`config.mk`:
```
export PLATFORM = ihp-sg13g2
export DESIGN_NAME = coherent_bus_arbiter
export DESIGN_NICKNAME = d
export VERILOG_FILES = /design/src/rtl/coherent_bus_arbiter.sv
export SDC_FILE = /design/constraint.sdc
export NUM_CORES = 1
export LEC_CHECK = 0
export BUFFER_PORTS_ARGS = -buffer_cell sg13g2_buf_2
export CAP_MARGIN = 20
export CORE_AREA = 22 22 85 88
export DETAILED_ROUTE_END_ITERATION = 10
export DIE_AREA = 0 0 107 110
export GPL_TIMING_DRIVEN = 0
export PLACE_DENSITY_LB_ADDON = 0.1
export SETUP_SLACK_MARGIN = 0.3
export SYNTH_ARGS = -nofsm -noshare
export SYNTH_HDL_FRONTEND = slang
export SYNTH_SLANG_ARGS = --single-unit
export TNS_END_PERCENT = 20
```
`constraint.sdc`:
```
create_clock -name clk -period 1.37 [get_ports clk]
set_input_delay 0.137 -clock clk [delete_from_list [all_inputs] [get_ports clk]]
set_output_delay 0.137 -clock clk [all_outputs]
set_load 0.005 [all_outputs]
```
`src/rtl/coherent_bus_arbiter.sv`:
```
// coherent_bus_arbiter
//   Transaction-holding arbiter for the shared coherence bus. One requester
//   owns the bus until it pulses done, drops its request, or the MAX_HOLD
//   timeout expires. The arbiter then drains until every snooper and the
//   memory side report idle before it issues another grant.
//   MODE 0 : round-robin starting at a rotating pointer.
//   MODE 1 : fixed priority (index 0 highest) with starvation aging.
// Ports
//   clk       : rising-edge clock
//   rst       : synchronous active-high reset
//   req       : per-requester bus request (level)
//   done      : owner finished its transaction (1-cycle pulse)
//   busy      : per-cache snoop busy, memory busy at MSB
//   gnt       : registered one-hot grant
//   gnt_valid : |gnt
//   gnt_id    : index of the current/last owner
//   timeout   : 1-cycle pulse when a grant is revoked by MAX_HOLD
module coherent_bus_arbiter #(
  parameter int NUM_REQ      = 4,
  parameter int MODE         = 0,
  parameter int MAX_HOLD     = 16,
  parameter int STARVE_LIMIT = 8
) (
  input  logic                       clk,
  input  logic                       rst,
  input  logic [NUM_REQ-1:0]         req,
  input  logic                       done,
  input  logic [NUM_REQ:0]           busy,
  output logic [NUM_REQ-1:0]         gnt,
  output logic                       gnt_valid,
  output logic [$clog2(NUM_REQ)-1:0] gnt_id,
  output logic                       timeout
);

  localparam int unsigned N   = NUM_REQ;
  localparam int unsigned IDW = $clog2(NUM_REQ);
  localparam int unsigned HCW = (MAX_HOLD > 0) ? $clog2(MAX_HOLD + 1) : 1;
  localparam int unsigned WCW = $clog2(STARVE_LIMIT + 1);

  typedef enum logic [1:0] {
    IDLE  = 2'd0,
    OWNED = 2'd1,
    DRAIN = 2'd2
  } state_t;

  state_t           state_q, state_d;
  logic [N-1:0]     gnt_q, gnt_d;
  logic [IDW-1:0]   id_q, id_d;
  logic [IDW-1:0]   ptr_q, ptr_d;
  logic [HCW-1:0]   hold_q, hold_d;
  logic             timeout_q, timeout_d;
  logic [WCW-1:0]   wait_q [N];
  logic [WCW-1:0]   wait_d [N];

  logic             win_found;
  logic [IDW-1:0]   win_idx;
  logic [IDW-1:0]   rr_idx;

  function automatic logic [IDW-1:0] rr_index(input logic [IDW-1:0] base,
                                              input int unsigned    off);
    return IDW'((32'(base) + off) % N);
  endfunction

  // Winner selection; only consumed when the FSM is allowed to arbitrate.
  always_comb begin
    win_found = 1'b0;
    win_idx   = '0;
    rr_idx    = '0;
    if (MODE == 0) begin
      for (int unsigned k = 0; k < N; k++) begin
        rr_idx = rr_index(ptr_q, k);
        if (!win_found && req[rr_idx]) begin
          win_found = 1'b1;
          win_idx   = rr_idx;
        end
      end
    end else begin
      // Promoted (starved) requesters beat plain priority order.
      for (int unsigned k = 0; k < N; k++) begin
        if (!win_found && req[k] && (wait_q[k] == WCW'(STARVE_LIMIT))) begin
          win_found = 1'b1;
          win_idx   = IDW'(k);
        end
      end
      for (int unsigned k = 0; k < N; k++) begin
        if (!win_found && req[k]) begin
          win_found = 1'b1;
          win_idx   = IDW'(k);
        end
      end
    end
  end

  // Starvation counters: count waiting cycles, saturate, clear on ownership
  // or when the request goes away.
  always_comb begin
    for (int unsigned k = 0; k < N; k++) begin
      wait_d[k] = wait_q[k];
      if (!req[k] || gnt_q[k]) begin
        wait_d[k] = '0;
      end else if (wait_q[k] != WCW'(STARVE_LIMIT)) begin
        wait_d[k] = wait_q[k] + 1'b1;
      end
    end
  end

  always_comb begin
    state_d   = state_q;
    gnt_d     = gnt_q;
    id_d      = id_q;
    ptr_d     = ptr_q;
    hold_d    = hold_q;
    timeout_d = 1'b0;
    case (state_q)
      IDLE, DRAIN: begin
        gnt_d = '0;
        // Any busy source blocks arbitration, even if requests changed.
        if (!(|busy)) begin
          if (|req) begin
            gnt_d          = '0;
            gnt_d[win_idx] = 1'b1;
            id_d           = win_idx;
            hold_d         = '0;
            state_d        = OWNED;
            ptr_d          = (win_idx == IDW'(N - 1)) ? '0 : win_idx + 1'b1;
          end else begin
            state_d = IDLE;
          end
        end
      end
      OWNED: begin
        hold_d = hold_q + 1'b1;
        // A release on the terminal count takes precedence over the timeout.
        if (done || !(|(req & gnt_q))) begin
          state_d = DRAIN;
          gnt_d   = '0;
        end else if ((MAX_HOLD != 0) && (hold_q == HCW'(MAX_HOLD - 1))) begin
          state_d   = DRAIN;
          gnt_d     = '0;
          timeout_d = 1'b1;
        end
      end
      default: begin
        state_d = IDLE;
        gnt_d   = '0;
      end
    endcase
  end

  always_ff @(posedge clk) begin
    if (rst) begin
      state_q   <= IDLE;
      gnt_q     <= '0;
      id_q      <= '0;
      ptr_q     <= '0;
      hold_q    <= '0;
      timeout_q <= 1'b0;
      for (int unsigned k = 0; k < N; k++) begin
        wait_q[k] <= '0;
      end
    end else begin
      state_q   <= state_d;
      gnt_q     <= gnt_d;
      id_q      <= id_d;
      ptr_q     <= ptr_d;
      hold_q    <= hold_d;
      timeout_q <= timeout_d;
      for (int unsigned k = 0; k < N; k++) begin
        wait_q[k] <= wait_d[k];
      end
    end
  end

  assign gnt       = gnt_q;
  assign gnt_valid = |gnt_q;
  assign gnt_id    = id_q;
  assign timeout   = timeout_q;

endmodule
```
---- After elaboration in Yosys (flattened, before gate mapping) ----
Index checks and enable logic that the tools add are counted.
operators by class
  add/sub/neg operators ................... 5
  multipliers ............................. 0
  div/mod/pow operators ................... 0
  magnitude comparators ................... 6
  equality and inequality tests ........... 7
  shifts and indexed selects .............. 0
  multiplexer cells ....................... 32
  bitwise logic cells ..................... 3
  reduce and logical (&&, ||, !) cells .... 20
operators with widths
  kind                 count
  $mux 2               8
  $mux 4               4
  $lt 2x3->1 const B   5
  $reduce_or 4->1      3
  $mux 1               10
  $mux 5               2
  $pmux 5 s2           1
  $bmux 1 s2           4
  $pmux 4 s2           1
  $reduce_and 3->1     2
  $add 5x1->5 const B  1
  $eq 5x4->1 const B   1
  $reduce_or 5->1      1
  $add 2x1->2 const B  2
  $add 2x2->2 const B  2
  $and 4x4->4          1
  $eq 2x2->1 const B   2
  $logic_and 1x1->1    4
  $logic_not 1->1      4
  $ne 2x2->1 const B   2
  $pmux 2 s2           1
  $ne 3x3->1 const B   1
  $reduce_or 3->1      1
  $demux 1 s2          1
  other kinds (8)      9
storage, ports and cells
  register bits ........................... 16
  latch bits .............................. 0
  memory bits (writable) .................. 0
  bits in read-only memories .............. 0
  input port bits ......................... 12
  output and inout bits ................... 8
  word-level logic and storage cells ...... 79
  memories ................................ 0

---- Depth between registers and ports, before layout ----
  word-level depth ........................ 19
  gate-level depth with buffers ........... 6
  gate-level depth less buffers ........... 5

---- Least setup slack after synthesis ----
OpenSTA, ideal clock, no wires.
  kind .................................... in2reg
  from .................................... input port busy[3]
  to ...................................... register gnt_q[3] (netlist: gnt[3])
  library setup time ...................... 0.129 ns
  data arrival time ....................... 0.862 ns
  data required time ...................... 1.241 ns
  setup slack ............................. 0.379 ns
  stages on the path ...................... 5
  buffers on the path ..................... 1
  cell sequence ........................... or4_1 nor4_2 buf_8 nand4_1 o21ai_1
on the way
  word-level cells in the longest chain between the ends .. 3
ends and longest elaborated chain
  element                 line  source
  start: declaration      28    input logic [NUM_REQ:0] busy,
  $reduce_or 5->1         118   if (!(|busy)) begin
  $mux 4                  118
  $pmux 4 s2              114   case (state_q)
  end signal: assignment  163   gnt_q <= gnt_d;
  end: declaration        47    logic [N-1:0] gnt_q, gnt_d;
Every way passes these cells.
A chain may end at the register's enable or synchronous reset.

---- Worst setup path in the final report ----
  from .................................... register hold_q[1]
  to ...................................... register state_q[1]
on the way
  word-level cells in the longest chain between the ends .. 3
ends and longest elaborated chain
  element                     line  source
  start: declaration          50    logic [HCW-1:0] hold_q, hold_d;
  start signal: assignment    166   hold_q <= hold_d;
  $eq 5x4->1                  137   end else if ((MAX_HOLD != 0) && (hold_q == HCW'(MAX_HOLD - 1))) begin
  $ne 3x3->1 (no line)        --
  $reduce_and 2->1 (no line)  --
  end signal: assignment      162   state_q <= state_d;
  end: declaration            46    state_t state_q, state_d;
Every way passes these cells.

==> flow_summary.yaml <==
cts:
  cts_tree: "done"
  numClockSinks: 16
  ctsHtreeMaxLevel: 2
  ctsHoldBuffers: 0
  clock-root-buffer: "buf_2"
  path_clk_slew_ns: 0.05
  clk_latency_ns: 0.19
  ctsLongestPathBuffers: 2
  cts_buffers: 5
final_layout:
  n_antenna_cell: 0
  fillers: 249
  final_util: 0.4886
  final_common_cell: "buf_2"
  drive_gt1_frac: 0.2192
  regArea_um2: 785.6
  multi_input_area_um2: 729.4
  finalNonFillerCells: 146
  layout_common_cells: "buf_2 (26), tiehi (16), a21oi_1 (15), dfrbpq_1 (15), o21ai_1 (8)"
  fin_nets: 160
  syn_to_final_growth_pct: 23.78
synth:
  synth_seq_cells: 16
  syn_area_um2: 1595
  yosys.cell_types.count: 27
  syn_inst: 101
  yosysSeqAreaShare: 0.4915
  avgSynthCellArea_um2: 15.79
  yosys_warnings: 1
critical_path:
  rrSetupSlack_ns: 0.38
  worst-setup-path-type: "register to register"
  crit_fanout: 6
  crit_chain: "nand4_1, or2_1, nand3_1, buf_2, nand2_1, a21oi_1"
  cp-start-kind: "register"
  reg2reg_from: "hold_q[1]"
  crit_path_end_kind: "register"
  arrival_ns: 1.05
  r2r_cells: 6
  crit_buf_inv: 1
  slowest_stage: "dfrbpq_1"
  slowest_delay_ns: 0.23
  reg2reg_to: "state_q[1]"
  required_ns: 1.43
  path_delay_family: "simple AND/OR/NAND/NOR gates"
drt:
  firstDrtPassIters: 4
  ant_nets: 0
  post-route-drc-count: 0
  wl_per_cell_um: 21.28
  drtIter0Drc: 37
  drt_wl_total_um: 3107
  viasPerCell: 5.658
  vias: 826
floorplan:
  tapCellCount: 0
  rows: 17
  die_w_um: 107
  coreArea_um2: 4041
  start_util: 0.3947
  num_io_pins: 20
  die_h_um: 110
  die_area_um2: 11770
timing:
  fanout_violations: 0
  fin_ws_ns: 0.3792
  hold_viol: 0
  finClkSkew_ns: 0.004804
  setup_viol: 0
  timing.slew.headroom: 0.8948
  fmax_ghz: 1.009
  worstMarginPinSlew_ns: 0.2639
  worst_hold_slack_ns: 0.1016
  rsz0062_at_grt: "true"
  finalCritPeriodShare: 0.7232
  drv_slew: 0
  fin_setup_tns_ns: 0
  min_period_ns: 0.9908
worst_hold_path:
  holdPathEnd: "gnt[1]"
  min_path_cells: 2
  hp-start: "rst"
  hp-class: "input pin to register"
power:
  intPower_mw: 0.7264
  combinationalPowerShare: 0.060
  p_clk_frac: 0.205
  p_leak_nw: 134.4
  p_sw_mw: 0.1366
  seqPwrFrac: 0.735
  swShare: 0.1583
  peakVddDrop_v: 0.003490
  power_density_nw_per_um2: 437.2
grt:
  antenna_found_initial: 0
  grt_max_degree: 9
  grtUsageTotal: 0.03954
  grt_overflow: 0
  grt_pass1_wl_um: 4960
  grt_pass1_vias: 874
place:
  hpwlAfterDp_um: 2424
  place_congestion: 0.5105
  dp.cells: 137
  pre_cts_ws_ns: 0.08056
  place.port_buffers: 19
job:
  max-cap-violations: 0
outcome:
  status: "finished, final reports clean"
-- routing by layer --
| layer | global-route usage | vias up | wire length, um |
|---|---|---|---|
| Metal5 | 0 | - | 0 |
| Metal4 | 0 | 0 | 14 |
| Metal3 | 0.06783 | 4 | 1533 |
| Metal2 | 0.09273 | 372 | 1559 |
| Metal1 | - | 450 | - |
-- Yosys cell counts --
master,instances,share of area
dfrbpq_1,16,0.49
a21oi_1,15,0.085
o21ai_1,8,0.046
nand2_1,7,0.032
inv_1,6,0.020
nor2_1,6,0.027
nand4_1,5,0.034
nor2b_1,5,0.028
a22oi_1,3,0.020
nand3b_1,3,0.024
nor4_1,3,0.020
or2_1,3,0.017
and2_1,2,0.011
buf_1,2,0.0091
nand3_1,2,0.011
nor3_1,2,0.011
or3_1,2,0.016
or4_1,2,0.018
a21o_1,1,0.0080
a221oi_1,1,0.0091
buf_8,1,0.015
inv_2,1,0.0046
nand2b_1,1,0.0057
nor2_2,1,0.0068
nor4_2,1,0.014
tiehi,1,0.0046
xnor2_1,1,0.0091
-- stage by stage --
step / total power, mW / cell area [um2]
2_1_floorplan: 0.6714 / 1704
3_3_place_gp: 0.6918 / 1876
3_5_place_dp: 0.6941 / 1891
4_1_cts: 0.8653 / 1945
5_1_grt: 0.8878 / 1974
6_report: 0.8631 / 1974
-- worst reg2reg max path, stage by stage (launching register included) --
cell      delay [ns]
dfrbpq_1        0.23
nand4_1         0.16
or2_1           0.16
nand3_1         0.07
buf_2           0.11
nand2_1         0.06
a21oi_1         0.08
-- flip-flops by register name, summed over array words and instances, names as in the netlist --
register,cells
ptr_q,2
gnt_id,2
timeout,1
hold_q,5
state_q,2
gnt,4
-- power groups by stage --
| stage | Sequential (mW) | Combinational [mW] | Clock (mW) |
|---|---|---|---|
| final | 0.634 | 0.0521 | 0.177 |
| after global routing | 0.633 | 0.0579 | 0.196 |
| after CTS | 0.634 | 0.0507 | 0.181 |
| after detailed placement | 0.644 | 0.0505 | 0 |
| after global placement | 0.643 | 0.0484 | 0 |
| after floorplan | 0.643 | 0.0282 | 0 |
-- cell type report --
type,instances,share of cell area
tie,16,0.05882
inverter,7,0.02022
timing repair buffer,25,0.1112
sequential,16,0.3980
buffer,3,0.01930
clock buffer,5,0.02298
multi-input combinational,74,0.3695
-- worst max path at each step --
stage	startpoint	end	slack, ns	cells past startpoint
after global routing	ptr_q[0]	gnt[3]	0.29	6
final	hold_q[1]	state_q[1]	0.38	6
after global placement	busy[3]	gnt[1]	0.24	6
after detailed placement	busy[3]	gnt[3]	0.08	7
after floorplan	busy[3]	gnt[3]	0.38	5
after CTS	state_q[0]	gnt[3]	0.28	5
-- timing repair --
item                                    in CTS  in global routing
hold endpoints to repair                     0                  0
endpoints found under the setup margin       2                  8
pin swaps                                    1                  3
gates resized for setup                      0                  3
setup buffers                                1                  3
-- kinds of logic (layout without fill, tap and decap cells) --
family / Yosys count / after routing / synth area share
buf+inv: 10 / 40 / 0.04892
other cells: 1 / 16 / 0.004551
flops: 16 / 16 / 0.4915
xor+xnor: 1 / 1 / 0.009102
simple gates: 45 / 45 / 0.2776
compound gates: 28 / 28 / 0.1683
Note: power is estimated with default switching activity, not from simulation.
